Note: the PDK is modified. The flow below ran on IHP SG13G2 with a modified .lib file, in which the cells' delays, pin capacitances and power were randomly rescaled. The results are therefore not those of the original IHP SG13G2. The other PDK files (.lef, .gds, wire RC) are unchanged.

==> config.mk <==
export PLATFORM = ihp-sg13g2
export DESIGN_NAME = alu_op_encoder
export DESIGN_NICKNAME = d
export VERILOG_FILES = /design/src/rtl/alu_pkg.sv /design/src/rtl/alu_cmd_fifo.sv /design/src/rtl/alu_op_encoder.sv
export SDC_FILE = /design/constraint.sdc
export NUM_CORES = 1
export LEC_CHECK = 0
export BUFFER_PORTS_ARGS = -buffer_cell sg13g2_buf_2
export CAP_MARGIN = 20
export CORE_MARGIN = 22
export CORE_UTILIZATION = 27
export CTS_CLUSTER_DIAMETER = 60
export CTS_CLUSTER_SIZE = 4
export DETAILED_ROUTE_END_ITERATION = 10
export GPL_ROUTABILITY_DRIVEN = 1
export LIB_FILES = /design/modified/sg13g2_stdcell_typ_1p20V_25C.lib
export PLACE_DENSITY_LB_ADDON = 0.12
export SYNTH_ARGS = -nofsm -noshare
export SYNTH_HDL_FRONTEND = slang
export SYNTH_HIERARCHICAL = 1
export SYNTH_SLANG_ARGS = --single-unit
export TNS_END_PERCENT = 50
==> constraint.sdc <==
create_clock -name clk -period 0.9 [get_ports clk]
set_input_delay 0.045 -clock clk [delete_from_list [all_inputs] [get_ports clk]]
set_output_delay 0.045 -clock clk [all_outputs]
set_load 0.01 [all_outputs]
==> src/rtl/alu_pkg.sv <==
// Shared ALU control/opcode definitions and encode helpers for the issue side.
package alu_pkg;

  localparam int unsigned CTRL_W = 4;
  localparam int unsigned OPC_W  = 3;

  typedef enum logic [CTRL_W-1:0] {
    CTRL_ADD = 4'b0000,
    CTRL_SUB = 4'b0001,
    CTRL_AND = 4'b0010,
    CTRL_OR  = 4'b0011,
    CTRL_XOR = 4'b0100,
    CTRL_SLT = 4'b0101,
    CTRL_NOP = 4'b1111
  } alu_ctrl_e;

  typedef enum logic [OPC_W-1:0] {
    OP_ADD = 3'b000,
    OP_SUB = 3'b001,
    OP_AND = 3'b010,
    OP_OR  = 3'b011,
    OP_XOR = 3'b100,
    OP_SLT = 3'b101
  } alu_opcode_e;

  // NOP is consumed silently by the encoder.
  function automatic logic is_nop(input logic [CTRL_W-1:0] ctrl);
    return ctrl == CTRL_NOP;
  endfunction

  // Only the six real ALU operations are forwarded to the decoder.
  function automatic logic is_legal(input logic [CTRL_W-1:0] ctrl);
    return ctrl <= CTRL_W'(CTRL_SLT);
  endfunction

  // Control code to decoder opcode; non-legal codes never reach the FIFO.
  function automatic alu_opcode_e encode(input logic [CTRL_W-1:0] ctrl);
    case (ctrl)
      CTRL_ADD: return OP_ADD;
      CTRL_SUB: return OP_SUB;
      CTRL_AND: return OP_AND;
      CTRL_OR:  return OP_OR;
      CTRL_XOR: return OP_XOR;
      CTRL_SLT: return OP_SLT;
      default:  return OP_ADD;
    endcase
  endfunction

endpackage

==> src/rtl/alu_cmd_fifo.sv <==
// Synchronous FIFO holding encoded commands; registered read, no fall-through.
module alu_cmd_fifo #(
  parameter int unsigned W     = 67,
  parameter int unsigned DEPTH = 4
) (
  input  logic                     clk,
  input  logic                     rst_n,
  input  logic                     push,
  input  logic                     pop,
  input  logic [W-1:0]             din,
  output logic [W-1:0]             dout,
  output logic [$clog2(DEPTH):0]   level,
  output logic                     full,
  output logic                     empty
);

  localparam int unsigned PTR_W = $clog2(DEPTH);
  localparam int unsigned LVL_W = PTR_W + 1;

  logic [W-1:0]     mem [DEPTH];
  logic [PTR_W-1:0] wr_ptr;
  logic [PTR_W-1:0] rd_ptr;
  logic             do_push;
  logic             do_pop;

  assign full    = (level == LVL_W'(DEPTH));
  assign empty   = (level == '0);
  assign do_push = push && !full;
  assign do_pop  = pop && !empty;
  assign dout    = mem[rd_ptr];

  // Storage write; contents are don't-care until covered by level.
  always_ff @(posedge clk) begin
    if (do_push) begin
      mem[wr_ptr] <= din;
    end
  end

  // Pointers wrap naturally at DEPTH (power of two); level tracks occupancy.
  always_ff @(posedge clk) begin
    if (!rst_n) begin
      wr_ptr <= '0;
      rd_ptr <= '0;
      level  <= '0;
    end else begin
      if (do_push) wr_ptr <= wr_ptr + PTR_W'(1);
      if (do_pop)  rd_ptr <= rd_ptr + PTR_W'(1);
      case ({do_push, do_pop})
        2'b10:   level <= level + LVL_W'(1);
        2'b01:   level <= level - LVL_W'(1);
        default: level <= level;
      endcase
    end
  end

endmodule

==> src/rtl/alu_op_encoder.sv <==
// Encodes ALU control codes into decoder opcodes, buffers them, and tracks stats.
module alu_op_encoder
  import alu_pkg::*;
#(
  parameter int unsigned DATA_W = 32,
  parameter int unsigned DEPTH  = 4,
  parameter int unsigned CNT_W  = 16
) (
  input  logic                   clk,
  input  logic                   rst_n,
  input  logic                   in_valid,
  output logic                   in_ready,
  input  logic [3:0]             in_ctrl,
  input  logic [DATA_W-1:0]      in_a,
  input  logic [DATA_W-1:0]      in_b,
  output logic                   out_valid,
  input  logic                   out_ready,
  output logic [2:0]             out_opcode,
  output logic [DATA_W-1:0]      out_a,
  output logic [DATA_W-1:0]      out_b,
  output logic [$clog2(DEPTH):0] level,
  output logic                   illegal_pulse,
  output logic [CNT_W-1:0]       issued_cnt,
  output logic [CNT_W-1:0]       illegal_cnt
);

  localparam int unsigned ENTRY_W = OPC_W + 2 * DATA_W;

  logic [ENTRY_W-1:0] fifo_din;
  logic [ENTRY_W-1:0] fifo_dout;
  logic               fifo_full;
  logic               fifo_empty;
  logic               accept;
  logic               push;
  logic               pop;
  logic               illegal;

  // Handshakes derive from registered occupancy only; both are held low in reset.
  assign in_ready  = rst_n && !fifo_full;
  assign out_valid = rst_n && !fifo_empty;

  assign accept   = in_valid && in_ready;
  assign push     = accept && is_legal(in_ctrl);
  assign illegal  = accept && !is_legal(in_ctrl) && !is_nop(in_ctrl);
  assign pop      = out_valid && out_ready;
  assign fifo_din = {OPC_W'(encode(in_ctrl)), in_a, in_b};

  // Head entry is exposed only while valid so an empty buffer presents zeros.
  assign out_opcode = out_valid ? fifo_dout[ENTRY_W-1 -: OPC_W]        : '0;
  assign out_a      = out_valid ? fifo_dout[2*DATA_W-1 -: DATA_W]      : '0;
  assign out_b      = out_valid ? fifo_dout[DATA_W-1:0]                : '0;

  alu_cmd_fifo #(
    .W     (ENTRY_W),
    .DEPTH (DEPTH)
  ) u_fifo (
    .clk   (clk),
    .rst_n (rst_n),
    .push  (push),
    .pop   (pop),
    .din   (fifo_din),
    .dout  (fifo_dout),
    .level (level),
    .full  (fifo_full),
    .empty (fifo_empty)
  );

  // One-cycle illegal flag plus saturating issue/illegal statistics.
  always_ff @(posedge clk) begin
    if (!rst_n) begin
      illegal_pulse <= 1'b0;
      issued_cnt    <= '0;
      illegal_cnt   <= '0;
    end else begin
      illegal_pulse <= illegal;
      if (pop && (issued_cnt != '1)) begin
        issued_cnt <= issued_cnt + CNT_W'(1);
      end
      if (illegal && (illegal_cnt != '1)) begin
        illegal_cnt <= illegal_cnt + CNT_W'(1);
      end
    end
  end

endmodule

==> ihp-sg13g2_excerpts/config.mk <==
# From ihp-sg13g2/config.mk (excerpt)
# The design's config.mk overrides what is set with ?=.
export DONT_USE_CELLS += \
sg13g2_lgcp_1 \
sg13g2_sighold \
sg13g2_slgcp_1 \
sg13g2_dfrbp_2
export CORE_MARGIN ?= 17.5
export PLACE_DENSITY ?= 0.65
export MIN_ROUTING_LAYER    ?= Metal2
export MAX_ROUTING_LAYER    ?= Metal5
==> ihp-sg13g2_excerpts/tech.lef <==
# From ihp-sg13g2/lef/sg13g2_tech.lef (excerpt)
LAYER Metal1
  TYPE ROUTING ;
  DIRECTION HORIZONTAL ;
  PITCH 0.42 ;
  WIDTH 0.16 ;
END Metal1
LAYER Metal2
  TYPE ROUTING ;
  DIRECTION VERTICAL ;
  PITCH 0.48 ;
  WIDTH 0.20 ;
END Metal2
LAYER Metal3
  TYPE ROUTING ;
  DIRECTION HORIZONTAL ;
  PITCH 0.42 ;
  WIDTH 0.20 ;
END Metal3
LAYER Metal4
  TYPE ROUTING ;
  DIRECTION VERTICAL ;
  PITCH 0.48 ;
  WIDTH 0.20 ;
END Metal4
LAYER Metal5
  TYPE ROUTING ;
  DIRECTION HORIZONTAL ;
  PITCH 0.42 ;
  WIDTH 0.20 ;
END Metal5
# From ihp-sg13g2/lef/sg13g2_stdcell.lef (excerpt)
SITE CoreSite
  CLASS CORE ;
  SIZE 0.48 BY 3.78 ;
END CoreSite
==> ihp-sg13g2_excerpts/setRC.tcl <==
# From ihp-sg13g2/setRC.tcl (excerpt)
# Resistance in kohm and capacitance in pF, per um of wire. Final timing uses extracted values instead.
set_layer_rc -layer Metal2 -resistance 2.53519E-03 -capacitance 1.69121E-04
set_layer_rc -layer Metal3 -resistance 1.54329E-03 -capacitance 1.82832E-04
set_layer_rc -layer Metal4 -resistance 6.31424E-04 -capacitance 1.66454E-04
set_layer_rc -layer Metal5 -resistance 6.84051E-04 -capacitance 8.57431E-05
set_wire_rc -signal -resistance 2.07259E-03 -capacitance 1.73072E-04
set_wire_rc -clock -resistance 2.48603E-03 -capacitance 1.44812E-04
==> ihp-sg13g2_excerpts/modified/cells.lib <==
/* modified .lib: these are not the original PDK's values */
/* Excerpt of the modified library that the flow read. Cells: for some kinds of gate, the type with
   the most total area after synthesis. Some cells of the worst setup path after layout are
   included. Some of that path's arcs have their delay table, with only the index points near the
   path's slews and loads. Of an arc's conditions, only those that set its delay on the path are
   kept. Further tables are examples, with their first few index points only. Everything else is
   left out. */
/* /design/modified/sg13g2_stdcell_typ_1p20V_25C.lib (modified) */
library (sg13g2_stdcell_typ_1p20V_25C) {
  delay_model : table_lookup;
  capacitive_load_unit (1,pf);
  leakage_power_unit : "1pW";
  time_unit : "1ns";
  voltage_unit : "1V";
  input_threshold_pct_fall : 50;
  input_threshold_pct_rise : 50;
  nom_voltage : 1.2;
  output_threshold_pct_fall : 50;
  output_threshold_pct_rise : 50;
  slew_lower_threshold_pct_fall : 20;
  slew_lower_threshold_pct_rise : 20;
  slew_upper_threshold_pct_fall : 80;
  slew_upper_threshold_pct_rise : 80;
  power_lut_template (POWER_7x7ds1) {
    variable_1 : input_transition_time;
    variable_2 : total_output_net_capacitance;
  }
  lu_table_template (TIMING_DELAY_7x7ds1) {
    variable_1 : input_net_transition;
    variable_2 : total_output_net_capacitance;
  }
  power_lut_template (passive_POWER_7x1ds1) {
    variable_1 : input_transition_time;
  }
  cell (sg13g2_a21oi_1) {
    area : 9.072;
    cell_leakage_power : 87.0025;
    pin (Y) {
      direction : "output";
      function : "!((A1*A2)+B1)";
      max_capacitance : 0.3;
      timing () {
        related_pin : "A1";
        timing_sense : negative_unate;
        timing_type : combinational;
        cell_rise (TIMING_DELAY_7x7ds1) {
          index_1 ("0.0186, 0.0966");
          index_2 ("0.001, 0.0234, 0.039");
          values ( \
            "0.0253315, 0.0964996, 0.145117", \
            "0.0392298, 0.114027, 0.162874" \
          );
        }
      }
    }
    pin (A1) {
      direction : "input";
      capacitance : 0.00265225;
    }
    pin (A2) {
      direction : "input";
      capacitance : 0.00268355;
    }
    pin (B1) {
      direction : "input";
      capacitance : 0.0025329;
    }
  }
  cell (sg13g2_and2_1) {
    area : 9.072;
    cell_leakage_power : 56.4201;
    pin (X) {
      direction : "output";
      function : "(A*B)";
      max_capacitance : 0.3;
      internal_power () {
        related_pin : "B";
        rise_power (POWER_7x7ds1) {
          index_1 ("0.0186, 0.0966, 0.174");
          index_2 ("0.001, 0.0234, 0.039");
          values ( \
            "0.00913822, 0.00960888, 0.00961163", \
            "0.00884992, 0.00927124, 0.0093839", \
            "0.0087974, 0.00914861, 0.00918926" \
          );
        }
      }
    }
    pin (A) {
      direction : "input";
      capacitance : 0.00259341;
    }
    pin (B) {
      direction : "input";
      capacitance : 0.00258684;
    }
  }
  cell (sg13g2_and3_1) {
    area : 12.7008;
    pin (X) {
      direction : "output";
      function : "(A*B*C)";
      max_capacitance : 0.3;
      timing () {
        related_pin : "A";
        timing_sense : positive_unate;
        timing_type : combinational;
        cell_rise (TIMING_DELAY_7x7ds1) {
          index_1 ("0.0186, 0.0966, 0.174");
          index_2 ("0.001, 0.0234");
          values ( \
            "0.0827084, 0.152267", \
            "0.111964, 0.181993", \
            "0.133261, 0.204702" \
          );
        }
      }
    }
    pin (A) {
      direction : "input";
      capacitance : 0.00258643;
    }
    pin (B) {
      direction : "input";
      capacitance : 0.0025647;
    }
    pin (C) {
      direction : "input";
      capacitance : 0.00257293;
    }
  }
  cell (sg13g2_buf_1) {
    area : 7.2576;
    pin (X) {
      direction : "output";
      function : "A";
      max_capacitance : 0.3;
      timing () {
        related_pin : "A";
        timing_sense : positive_unate;
        timing_type : combinational;
        cell_rise (TIMING_DELAY_7x7ds1) {
          index_1 ("0.0186, 0.0966");
          index_2 ("0.001, 0.0234");
          values ( \
            "0.0273355, 0.0634233", \
            "0.0456359, 0.0820754" \
          );
        }
      }
    }
    pin (A) {
      direction : "input";
      capacitance : 0.00199178;
    }
  }
  cell (sg13g2_buf_16) {
    area : 45.36;
    cell_leakage_power : 1066.75;
    pin (X) {
      direction : "output";
      function : "A";
      max_capacitance : 4.8;
    }
    pin (A) {
      direction : "input";
      capacitance : 0.0150039;
    }
  }
  cell (sg13g2_dfrbpq_1) {
    area : 48.9888;
    cell_leakage_power : 229.732;
    pin (Q) {
      direction : "output";
      function : "IQ";
      max_capacitance : 0.3;
      timing () {
        related_pin : "CLK";
        timing_sense : non_unate;
        timing_type : rising_edge;
        cell_rise (TIMING_DELAY_7x7ds1) {
          index_1 ("0.0186, 0.0966");
          index_2 ("0.001, 0.0234, 0.039");
          values ( \
            "0.090661, 0.128502, 0.153626", \
            "0.112452, 0.150627, 0.175818" \
          );
        }
      }
    }
    pin (CLK) {
      direction : "input";
      capacitance : 0.00240962;
      internal_power () {
        rise_power (passive_POWER_7x1ds1) {
          index_1 ("0.0186, 0.0966, 0.174");
          values ( \
            "0.0149132, 0.0143917, 0.0144273" \
          );
        }
      }
    }
    pin (D) {
      direction : "input";
      capacitance : 0.00123507;
    }
    pin (RESET_B) {
      direction : "input";
      capacitance : 0.00442539;
    }
    ff (IQ,IQN) {
      clear : "RESET_B'";
      clocked_on : "CLK";
      next_state : "D";
    }
  }
  cell (sg13g2_inv_1) {
    area : 5.4432;
    cell_leakage_power : 31.5016;
    pin (Y) {
      direction : "output";
      function : "!(A)";
      max_capacitance : 0.3;
      timing () {
        related_pin : "A";
        timing_sense : negative_unate;
        timing_type : combinational;
        cell_rise (TIMING_DELAY_7x7ds1) {
          index_1 ("0.0186, 0.0966");
          index_2 ("0.001, 0.0234");
          values ( \
            "0.0146009, 0.0602768", \
            "0.0282817, 0.0904391" \
          );
        }
      }
    }
    pin (A) {
      direction : "input";
      capacitance : 0.00263805;
    }
  }
  cell (sg13g2_mux2_1) {
    area : 18.144;
    cell_leakage_power : 182.291;
    pin (X) {
      direction : "output";
      function : "(!S*A0)+(S*A1)";
      max_capacitance : 0.3;
      timing () {
        related_pin : "S";
        timing_sense : negative_unate;
        timing_type : combinational;
        when : "(A0 * !A1)";
        cell_fall (TIMING_DELAY_7x7ds1) {
          index_1 ("0.0186, 0.0966, 0.174");
          index_2 ("0.001, 0.0234");
          values ( \
            "0.0859363, 0.126904", \
            "0.106635, 0.147558", \
            "0.119825, 0.160675" \
          );
        }
      }
      internal_power () {
        related_pin : "S";
        rise_power (POWER_7x7ds1) {
          index_1 ("0.0186, 0.0966");
          index_2 ("0.001, 0.0234");
          values ( \
            "0.0114367, 0.0119163", \
            "0.0113216, 0.0117769" \
          );
        }
      }
    }
    pin (A0) {
      direction : "input";
      capacitance : 0.00244688;
    }
    pin (A1) {
      direction : "input";
      capacitance : 0.00253846;
    }
    pin (S) {
      direction : "input";
      capacitance : 0.00444427;
    }
  }
  cell (sg13g2_nand2b_2) {
    area : 14.5152;
    pin (Y) {
      direction : "output";
      function : "!(!A_N*B)";
      max_capacitance : 0.6;
      timing () {
        related_pin : "A_N";
        timing_sense : positive_unate;
        timing_type : combinational;
        cell_rise (TIMING_DELAY_7x7ds1) {
          index_1 ("0.0186, 0.0966, 0.174");
          index_2 ("0.001, 0.0468");
          values ( \
            "0.0346292, 0.0694773", \
            "0.0547301, 0.0898987", \
            "0.0683104, 0.104056" \
          );
        }
      }
    }
    pin (A_N) {
      direction : "input";
      capacitance : 0.00156177;
    }
    pin (B) {
      direction : "input";
      capacitance : 0.00398712;
    }
  }
  cell (sg13g2_nand4_1) {
    area : 10.8864;
    cell_leakage_power : 43.9545;
    pin (Y) {
      direction : "output";
      function : "!(A*B*C*D)";
      max_capacitance : 0.3;
    }
    pin (A) {
      direction : "input";
      capacitance : 0.00203843;
    }
    pin (B) {
      direction : "input";
      capacitance : 0.00213734;
    }
    pin (C) {
      direction : "input";
      capacitance : 0.00215064;
    }
    pin (D) {
      direction : "input";
      capacitance : 0.00212953;
    }
  }
  cell (sg13g2_nor2_1) {
    area : 7.2576;
    cell_leakage_power : 34.8279;
    pin (Y) {
      direction : "output";
      function : "!(A+B)";
      max_capacitance : 0.3;
      timing () {
        related_pin : "B";
        timing_sense : negative_unate;
        timing_type : combinational;
        cell_rise (TIMING_DELAY_7x7ds1) {
          index_1 ("0.0186, 0.0966, 0.174");
          index_2 ("0.001, 0.0234");
          values ( \
            "0.0223295, 0.105767", \
            "0.0367405, 0.128008", \
            "0.0445247, 0.148963" \
          );
        }
      }
    }
    pin (A) {
      direction : "input";
      capacitance : 0.00246295;
    }
    pin (B) {
      direction : "input";
      capacitance : 0.00236444;
    }
  }
  cell (sg13g2_o21ai_1) {
    area : 9.072;
    cell_leakage_power : 74.7176;
    pin (Y) {
      direction : "output";
      function : "!((A1+A2)*B1)";
      max_capacitance : 0.3;
      timing () {
        related_pin : "B1";
        timing_sense : negative_unate;
        timing_type : combinational;
        when : "(!A1 * A2)";
        cell_fall (TIMING_DELAY_7x7ds1) {
          index_1 ("0.0186, 0.0966");
          index_2 ("0.001, 0.0234, 0.039");
          values ( \
            "0.0186248, 0.0765068, 0.115708", \
            "0.0313044, 0.100592, 0.140383" \
          );
        }
      }
    }
    pin (A1) {
      direction : "input";
      capacitance : 0.00256238;
    }
    pin (A2) {
      direction : "input";
      capacitance : 0.00253886;
    }
    pin (B1) {
      direction : "input";
      capacitance : 0.00243932;
    }
  }
  cell (sg13g2_or4_1) {
    area : 14.5152;
    cell_leakage_power : 86.8763;
    pin (X) {
      direction : "output";
      function : "(A+B+C+D)";
      max_capacitance : 0.3;
      timing () {
        related_pin : "A";
        timing_sense : positive_unate;
        timing_type : combinational;
        cell_rise (TIMING_DELAY_7x7ds1) {
          index_1 ("0.0186, 0.0966, 0.174");
          index_2 ("0.001, 0.0234, 0.039");
          values ( \
            "0.0344505, 0.0699674, 0.0925018", \
            "0.0564213, 0.0918602, 0.114402", \
            "0.0716035, 0.107672, 0.130132" \
          );
        }
      }
    }
    pin (A) {
      direction : "input";
      capacitance : 0.00178562;
    }
    pin (B) {
      direction : "input";
      capacitance : 0.00172303;
    }
    pin (C) {
      direction : "input";
      capacitance : 0.00170043;
    }
    pin (D) {
      direction : "input";
      capacitance : 0.00164378;
    }
  }
  cell (sg13g2_tiehi) {
    area : 7.2576;
    cell_leakage_power : 37.743;
    pin (L_HI) {
      direction : "output";
      function : "1";
    }
  }
  cell (sg13g2_xnor2_1) {
    area : 14.5152;
    cell_leakage_power : 122.703;
    pin (Y) {
      direction : "output";
      function : "!(A^B)";
      max_capacitance : 0.3;
      timing () {
        related_pin : "A";
        timing_sense : non_unate;
        timing_type : combinational;
        cell_rise (TIMING_DELAY_7x7ds1) {
          index_1 ("0.0186, 0.0966, 0.174");
          index_2 ("0.001, 0.0234, 0.039");
          values ( \
            "0.0337256, 0.115577, 0.171335", \
            "0.0508014, 0.135521, 0.191505", \
            "0.0614093, 0.152748, 0.209215" \
          );
        }
      }
    }
    pin (A) {
      direction : "input";
      capacitance : 0.004385;
    }
    pin (B) {
      direction : "input";
      capacitance : 0.00396888;
    }
  }
}
# results with the modified .lib
# Word level (Yosys, flattened, before mapping)
# Memories as Yosys holds them, arrays and structs flattened. A register that Yosys moved wholly into a read port is not among the register bits.
# Cells that the tools add are included.
[totals] ram_bits=268 latch_bits=0 rom_bits=0 regBits=40 output_inout_bits=105 mem_count=1
[memory_table] memory="u_fifo.mem" words=4 width=67 rd=1 rd_clocked_by_memory_dff=1 wr=1 line_no="alu_cmd_fifo.sv:20" rtl="logic [W-1:0] mem [DEPTH];"
[op_classes] n_reduce_logical=17 div=0 mux=9 add_sub_neg=6 n_lt_le_gt_ge=1 shifts=0 multipliers=0 bitwise_logic=0 n_eq_ne=11
[ops] cell="32-bit two-way mux" n=2
[ops] cell="16-bit by 1-bit adder with 16-bit output, second input constant" n=2
[ops] cell="16-bit inequality test, second input constant" n=2
[ops] cell="3-bit case mux with 5 select lines" n=1
[ops] cell="1-bit logical AND" n=11
[ops] cell="4-bit by 2-bit == test with 1-bit output, second input constant" n=2
[ops] cell="4-bit by 3-bit == test with 1-bit output, second input constant" n=2
[ops] cell="3-bit case mux with 2 select lines" n=1
[ops] cell="2-bit by 1-bit adder with 2-bit output, second input constant" n=2
[ops] cell="4-bit by 1-bit == test with 1-bit output, second input constant" n=1
[ops] cell="4-bit == test, second input constant" n=1
[ops] cell="4-bit by 3-bit less-or-equal comparator with 1-bit output, second input constant" n=1
[ops] cell="1-bit logical NOT" n=4
[ops] cell="2-bit two-way mux" n=2
[ops] cell="3-bit by 1-bit adder with 3-bit output, second input constant" n=1
[ops] cell="3-bit == test, second input constant" n=1
[ops] cell="3-bit logical NOT" n=1
[ops] cell="3-bit two-way mux" n=1
[ops] cell="3-bit by 1-bit subtractor with 3-bit output, second input constant" n=1
[ops] cell="2-bit by 1-bit == test with 1-bit output, second input constant" n=1
[ops] cell="2-bit == test, second input constant" n=1
[ops] cell="1-bit two-way mux" n=2
[ops] cell="2-bit nonzero test" n=1

# Depth between registers and ports, before layout
[depth] word_depth=8 ltp_mapped=13

# Cells and area by module
# The synthesis kept the hierarchy.
[by_module_without_submodules] mod="alu_cmd_fifo" cells_each=716 instances=1 area_per_inst_um2=22641.9
[by_module_without_submodules] mod="alu_op_encoder" cells_each=301 instances=1 area_per_inst_um2=4182.2

# Least setup slack after synthesis
# Ideal clock, no wire load.
[synth_path] path_kind="register to register" from="register u_fifo.level[0]" to="memory u_fifo.mem[3][36]" period_less_slack_ns=0.838 path_buffers=6 path_slack_ns=0.062 arrival_time_ns=0.771 required_ns=0.834 path_stages_with_launch=14 path_cell_list="dfrbpq_1 > buf_8 > nand2b_2 > nor2_1 > nor2_1 > and3_1 > buf_2 > o21ai_1 > buf_4 > or3_1 > buf_8 > buf_16 > buf_16 > mux2_1"
[synth_via] elab_chain_len=8
[synth_lines] item="start: declaration" line_no="alu_cmd_fifo.sv:12" rtl="output logic [$clog2(DEPTH):0] level,"
[synth_lines] item="start signal: assignment" line_no="alu_cmd_fifo.sv:49" rtl="2'b10: level <= level + LVL_W'(1);"
[synth_lines] item="start signal: assignment" line_no="alu_cmd_fifo.sv:50" rtl="2'b01: level <= level - LVL_W'(1);"
[synth_lines] item="start signal: assignment" line_no="alu_cmd_fifo.sv:51" rtl="default: level <= level;"
[synth_lines] item="3-bit == test" line_no="alu_cmd_fifo.sv:26" rtl="assign full = (level == LVL_W'(DEPTH));"
[synth_lines] item="via fifo_full" line_no="alu_op_encoder.sv:31" rtl="logic fifo_full;"
[synth_lines] item="1-bit logical NOT" line_no="alu_op_encoder.sv:39" rtl="assign in_ready = rst_n && !fifo_full;"
[synth_lines] item="1-bit logical AND" line_no="alu_op_encoder.sv:39"
[synth_lines] item="via in_ready" line_no="alu_op_encoder.sv:12" rtl="output logic in_ready,"
[synth_lines] item="1-bit logical AND" line_no="alu_op_encoder.sv:42" rtl="assign accept = in_valid && in_ready;"
[synth_lines] item="1-bit logical AND" line_no="alu_op_encoder.sv:43" rtl="assign push = accept && is_legal(in_ctrl);"
[synth_lines] item="via push" line_no="alu_op_encoder.sv:34" rtl="logic push;"
[synth_lines] item="1-bit logical AND" line_no="alu_cmd_fifo.sv:28" rtl="assign do_push = push && !full;"
[synth_lines] item="1-bit two-way mux" line_no="alu_cmd_fifo.sv:34" rtl="if (do_push) begin"
[synth_lines] item="1-bit two-way mux (implied by the code)" line_no="alu_cmd_fifo.sv:35" rtl="mem[wr_ptr] <= din;"
[synth_lines] item="end: declaration" line_no="alu_cmd_fifo.sv:20"
# The timed path passes the listed nets, and every way through them passes these cells.

# Final worst setup path
[layout_path] from="register u_fifo.level[0]" to="memory u_fifo.mem[2][64]"
[layout_via] elab_chain_len=8
[layout_lines] item="3-bit == test" line_no="alu_cmd_fifo.sv:26"
[layout_lines] item="via fifo_full" line_no="alu_op_encoder.sv:31"
[layout_lines] item="1-bit logical NOT" line_no="alu_op_encoder.sv:39"
[layout_lines] item="1-bit logical AND" line_no="alu_op_encoder.sv:39"
[layout_lines] item="1-bit logical AND" line_no="alu_op_encoder.sv:42"
[layout_lines] item="1-bit logical AND" line_no="alu_op_encoder.sv:43"
[layout_lines] item="via push" line_no="alu_op_encoder.sv:34"
[layout_lines] item="1-bit logical AND" line_no="alu_cmd_fifo.sv:28"
[layout_lines] item="1-bit two-way mux" line_no="alu_cmd_fifo.sv:34"
[layout_lines] item="1-bit two-way mux (implied by the code)" line_no="alu_cmd_fifo.sv:35"
# The timed path passes the listed nets, and every way through them passes these cells.

# Use of the excerpt's cells after synthesis
[synth_cells_by_type] lib_cell="dfrbpq_1" n=310 area_um2=15186.5
[synth_cells_by_type] lib_cell="mux2_1" n=286 area_um2=5189.2
[synth_cells_by_type] lib_cell="and2_1" n=81 area_um2=734.8
[synth_cells_by_type] lib_cell="buf_16" n=16 area_um2=725.8
[synth_cells_by_type] lib_cell="nor2_1" n=40 area_um2=290.3
[synth_cells_by_type] lib_cell="buf_1" n=26 area_um2=188.7
[synth_cells_by_type] lib_cell="inv_1" n=30 area_um2=163.3
[synth_cells_by_type] lib_cell="nand4_1" n=13 area_um2=141.5
[synth_cells_by_type] lib_cell="a21oi_1" n=15 area_um2=136.1
[synth_cells_by_type] lib_cell="o21ai_1" n=12 area_um2=108.9
[synth_cells_by_type] lib_cell="or4_1" n=5 area_um2=72.6
[synth_cells_by_type] lib_cell="and3_1" n=3 area_um2=38.1
[synth_cells_by_type] lib_cell="xnor2_1" n=2 area_um2=29.0
[synth_cells_by_type] lib_cell="nand2b_2" n=1 area_um2=14.5
[synth_cells_by_type] lib_cell="tiehi" n=2 area_um2=14.5
[synth_cells_by_type] lib_cell="types not in the excerpt (20)" n=175 area_um2=3790.3
[synth_cells_by_type] lib_cell="total" n=1017 area_um2=26824.1

# Worst setup path after layout, arc by arc
# Extracted parasitics: loads include the wires, and delays are computed at the effective capacitance, not at the whole load.
[layout_path_start] path_kind="register to register" launch_clk_at_ns=0.1574
[layout_arcs] lib_cell="dfrbpq_1" arc="CLK->Q" edges="rise->rise" wire_delay_in_ns=0.0000 in_slew_ns=0.0095 load_pF=0.0049 arc_delay_ns=0.0946 out_arrival_ns=0.2520
[layout_arcs] lib_cell="nand2b_2" arc="A_N->Y" edges="rise->rise" wire_delay_in_ns=0.0000 in_slew_ns=0.0180 load_pF=0.0142 arc_delay_ns=0.0444 out_arrival_ns=0.2965
[layout_arcs] lib_cell="nor2_1" arc="B->Y" edges="rise->fall" wire_delay_in_ns=0.0002 in_slew_ns=0.0229 load_pF=0.0065 arc_delay_ns=0.0228 out_arrival_ns=0.3194
[layout_arcs] lib_cell="nor2_1" arc="B->Y" edges="fall->rise" wire_delay_in_ns=0.0000 in_slew_ns=0.0210 load_pF=0.0081 arc_delay_ns=0.0493 out_arrival_ns=0.3688
[layout_arcs] lib_cell="and3_1" arc="A->X" edges="rise->rise" wire_delay_in_ns=0.0000 in_slew_ns=0.0518 load_pF=0.0072 arc_delay_ns=0.1146 out_arrival_ns=0.4834
[layout_arcs] lib_cell="o21ai_1" arc="B1->Y" edges="rise->fall" wire_delay_in_ns=0.0001 in_slew_ns=0.0432 load_pF=0.0036 arc_delay_ns=0.0297 out_arrival_ns=0.5132
[layout_arcs] lib_cell="buf_4" arc="A->X" edges="fall->fall" wire_delay_in_ns=0.0000 in_slew_ns=0.0258 load_pF=0.0276 arc_delay_ns=0.0461 out_arrival_ns=0.5594
[layout_arcs] lib_cell="nor3_2" arc="B->Y" edges="fall->rise" wire_delay_in_ns=0.0007 in_slew_ns=0.0192 load_pF=0.0037 arc_delay_ns=0.0484 out_arrival_ns=0.6085
[layout_arcs] lib_cell="buf_2" arc="A->X" edges="rise->rise" wire_delay_in_ns=0.0000 in_slew_ns=0.0382 load_pF=0.0199 arc_delay_ns=0.0518 out_arrival_ns=0.6603
[layout_arcs] lib_cell="buf_1" arc="A->X" edges="rise->rise" wire_delay_in_ns=0.0001 in_slew_ns=0.0279 load_pF=0.0040 arc_delay_ns=0.0344 out_arrival_ns=0.6948
[layout_arcs] lib_cell="buf_4" arc="A->X" edges="rise->rise" wire_delay_in_ns=0.0000 in_slew_ns=0.0145 load_pF=0.0516 arc_delay_ns=0.0599 out_arrival_ns=0.7548
[layout_arcs] lib_cell="buf_4" arc="A->X" edges="rise->rise" wire_delay_in_ns=0.0011 in_slew_ns=0.0362 load_pF=0.0660 arc_delay_ns=0.0715 out_arrival_ns=0.8274
[layout_arcs] lib_cell="mux2_1" arc="S->X" edges="rise->fall" wire_delay_in_ns=0.0012 in_slew_ns=0.0448 load_pF=0.0032 arc_delay_ns=0.0969 out_arrival_ns=0.9255
[layout_path_end] arrival_time_ns=0.9255 required_ns=0.9927 path_slack_ns=0.0672

# results with the modified .lib
==> results.json <==
{
  "htree_levels": 4,
  "metal4_usage_pct": 0,
  "wl_metal3_um": 28600,
  "wl_per_cell_um": 31.2,
  "slew_viol_final": 0,
  "r2r_start": "u_fifo/level[0]",
  "clock-sinks": 310,
  "grt_pass1_wl_um": 80300,
  "syn_inst": 1017,
  "post-route-drc-count": 0,
  "die_area_sq_mm": 0.129,
  "yosysUniqueCellTypes": 35,
  "clk_pin_slew_ps": 10,
  "r2r_end": "u_fifo/mem[2][64]",
  "coreArea_sq_mm": 0.0988,
  "grt_pass1_vias": 10600,
  "ys.flop_type": "dfrbpq_1",
  "gp_congestion": 0.518,
  "grt_max_degree": 17,
  "drv_fanout": 1,
  "critPathArrivalTime_ps": 930,
  "setup_ws_ps": 67.2,
  "ir_drop_uv": 11700,
  "reg2reg_slack_ps": 70,
  "ant_nets": 0,
  "violations": "max-fanout violations",
  "yosysSeqAreaShare_pct": 56.6,
  "regArea_sq_mm": 0.0152,
  "place_ws_ps": 12.5,
  "diodes": 0,
  "cts_tree": "built",
  "leakage_nw": 2720,
  "worstPathRequired_ps": 990,
  "setup_viol": 0,
  "crit_path_end_kind": "flop",
  "pin_count": 177,
  "synth_area_per_cell_sq_um": 26.4,
  "finish.utilization_pct": 36.8,
  "period_share_pct": 92.5,
  "use_metal3_pct": 10.9,
  "nFillCells": 6018,
  "maxCapViolations": 0,
  "clk_latency_ps": 170,
  "critical_path.endpoint": "u_fifo/mem[2][64]",
  "r2r_cells": 12,
  "grt_use_total_pct": 5.60,
  "finClkSkew_ps": 15.8,
  "die_w_um": 359,
  "tightest_slew_ps": 166,
  "path_class": "flop to flop",
  "syn_area_sq_mm": 0.0268,
  "drt-total-wl_um": 54100,
  "cp_max_fo": 8,
  "wl_metal4_um": 107,
  "finalHoldViolations": 0,
  "fmax_mhz": 1200,
  "nNetsFinal": 1801,
  "yosys_warnings": 4,
  "top_usage_layer": "Metal2",
  "drive_above_1_share_pct": 20.8,
  "hpwlAfterDp_um": 39700,
  "outcome": "finished, violations left",
  "syn_to_final_growth_pct": 35.7,
  "cts.path.max_buffers": 3,
  "wirelength_metal2_um": 25400,
  "hp-class": "input port to flop",
  "multi_input_comb_area_sq_mm": 0.0102,
  "powerDensity_mw_per_mm2": 1380,
  "ys_seq_elements": 310,
  "critPathLaunch": "u_fifo/level[0]",
  "vias": 9262,
  "io_buffers": 176,
  "die_y_um": 359,
  "startpoint_type": "flop",
  "grt.overflow.total": 0,
  "viasPerCell": 5.34,
  "nWellTaps": 0,
  "cts_root_buffer": "buf_16",
  "first_pass_iters": 4,
  "cts_made_buffers": 97,
  "gr-usage-metal2_pct": 11.5,
  "drt_iter0_drc": 203,
  "final.setup.tns_ps": 0,
  "antenna_found_initial": 0,
  "start_util_pct": 27.2,
  "period_minus_slack_ps": 833,
  "core.rowCount": 83,
  "relSlewSlack_pct": 93.4
}
[sequential cells by signal (all words and copies together), names as in the netlist, named ones only]
name and count:
illegal_pulse 1, u_fifo/wr_ptr 2, u_fifo/mem 268, u_fifo/rd_ptr 2, illegal_cnt 16, issued_cnt 16, u_fifo/level 3
[power breakdown]
part           internal (mW)  switching, mW
Sequential              27.7          0.396
Clock                   14.3           5.24
Combinational           1.78          0.763
Total                   43.7           6.40
[cell families (layout without fill, tap and decap cells)]
kind of cell    count (synthesis)  in the layout  share of synthesized area (%)
simple gates                  213            213                           7.44
mux                           353            353                           28.9
other cells                     2            310                         0.0541
buf+inv                       101            510                           5.53
compound gates                 35             35                           1.33
xor+xnor                        3              3                          0.162
flops                         310            310                           56.6
[area by class of cell]
class / instances / area share, %
clock inverter: 7 / 0.120
inverter: 30 / 0.449
timing repair buffer: 376 / 11.5
sequential: 310 / 41.7
tie: 310 / 6.18
clock buffer: 97 / 12.1
multi-input combinational: 604 / 27.9
[layout by cell type (no fill, tap or decap), drive strengths merged, types with 6 or more instances in the layout]
master,count
nand3,9
nand4,13
dfrbpq,310
o21ai,12
or2,6
mux4,67
a21oi,16
buf,403
nor2,40
inv,37
nor3,16
nor4,11
and2,81
nand2,13
dlygate4sd3,70
tiehi,310
mux2,286
[through the flow]
stage	power [mW]	cells	instance area (sq um)	hold slack, ps
floorplan	29.8	1325	29100	93.3
global placement	30.5	1553	30600	168
detailed placement	30.5	1553	30600	166
CTS	50.4	1721	36200	-34.4
global route	51.4	1734	36400	0.220
finish	50.1	1734	36400	64.6
[how the worst min path moves through the flow]
stage | cells past startpoint | startpoint | to | slack [ps]
CTS | 2 | in_a[25] | u_fifo/mem[2][57] | -30
global route | 4 | rst_n | u_fifo/level[2] | 0.2
detailed placement | 2 | in_b[26] | u_fifo/mem[2][26] | 170
floorplan | 2 | rst_n | u_fifo/level[2] | 90
finish | 4 | rst_n | u_fifo/level[0] | 60
global placement | 2 | in_b[19] | u_fifo/mem[2][19] | 170
[worst max-delay path, stage by stage, from the launching register on]
cell and delay [ps]:
dfrbpq_1 90, nand2b_2 40, nor2_1 20, nor2_1 50, and3_1 110, o21ai_1 30, buf_4 50, nor3_2 50
buf_2 50, buf_1 30, buf_4 60, buf_4 70, mux2_1 100
[cells in the mapped netlist, types with 3 or more instances]
library cell / instances / share of area (%)
dfrbpq_1: 310 / 57
mux2_1: 286 / 19
and2_1: 81 / 2.7
mux4_1: 67 / 9.5
nor2_1: 40 / 1.1
inv_1: 30 / 0.61
buf_1: 26 / 0.70
buf_16: 16 / 2.7
a21oi_1: 15 / 0.51
buf_4: 13 / 0.70
nand2_1: 13 / 0.35
nand4_1: 13 / 0.53
nor3_1: 13 / 0.44
o21ai_1: 12 / 0.41
buf_2: 11 / 0.37
nor4_1: 11 / 0.45
nand3_1: 9 / 0.30
or2_1: 6 / 0.20
a221oi_1: 5 / 0.27
buf_8: 5 / 0.44
or4_1: 5 / 0.27
and4_1: 4 / 0.22
nand3b_1: 4 / 0.19
and3_1: 3 / 0.14
nor3_2: 3 / 0.18
[routing by layer]
metal	part of all wire (%)	vias to the layer above
Metal1	-	5157
Metal2	47	4083
Metal3	53	22
Metal4	0.20	0
Metal5	0	-
[timing repair]
item | CTS | global route
setup buffers | 0 | 7
hold buffers | 64 | 6
pin swaps | 0 | 3
hold endpoints to repair | 258 | 7
gates resized for setup | 4 | 23
setup endpoints to repair | 62 | 218
(Power assumes the default switching activity.)
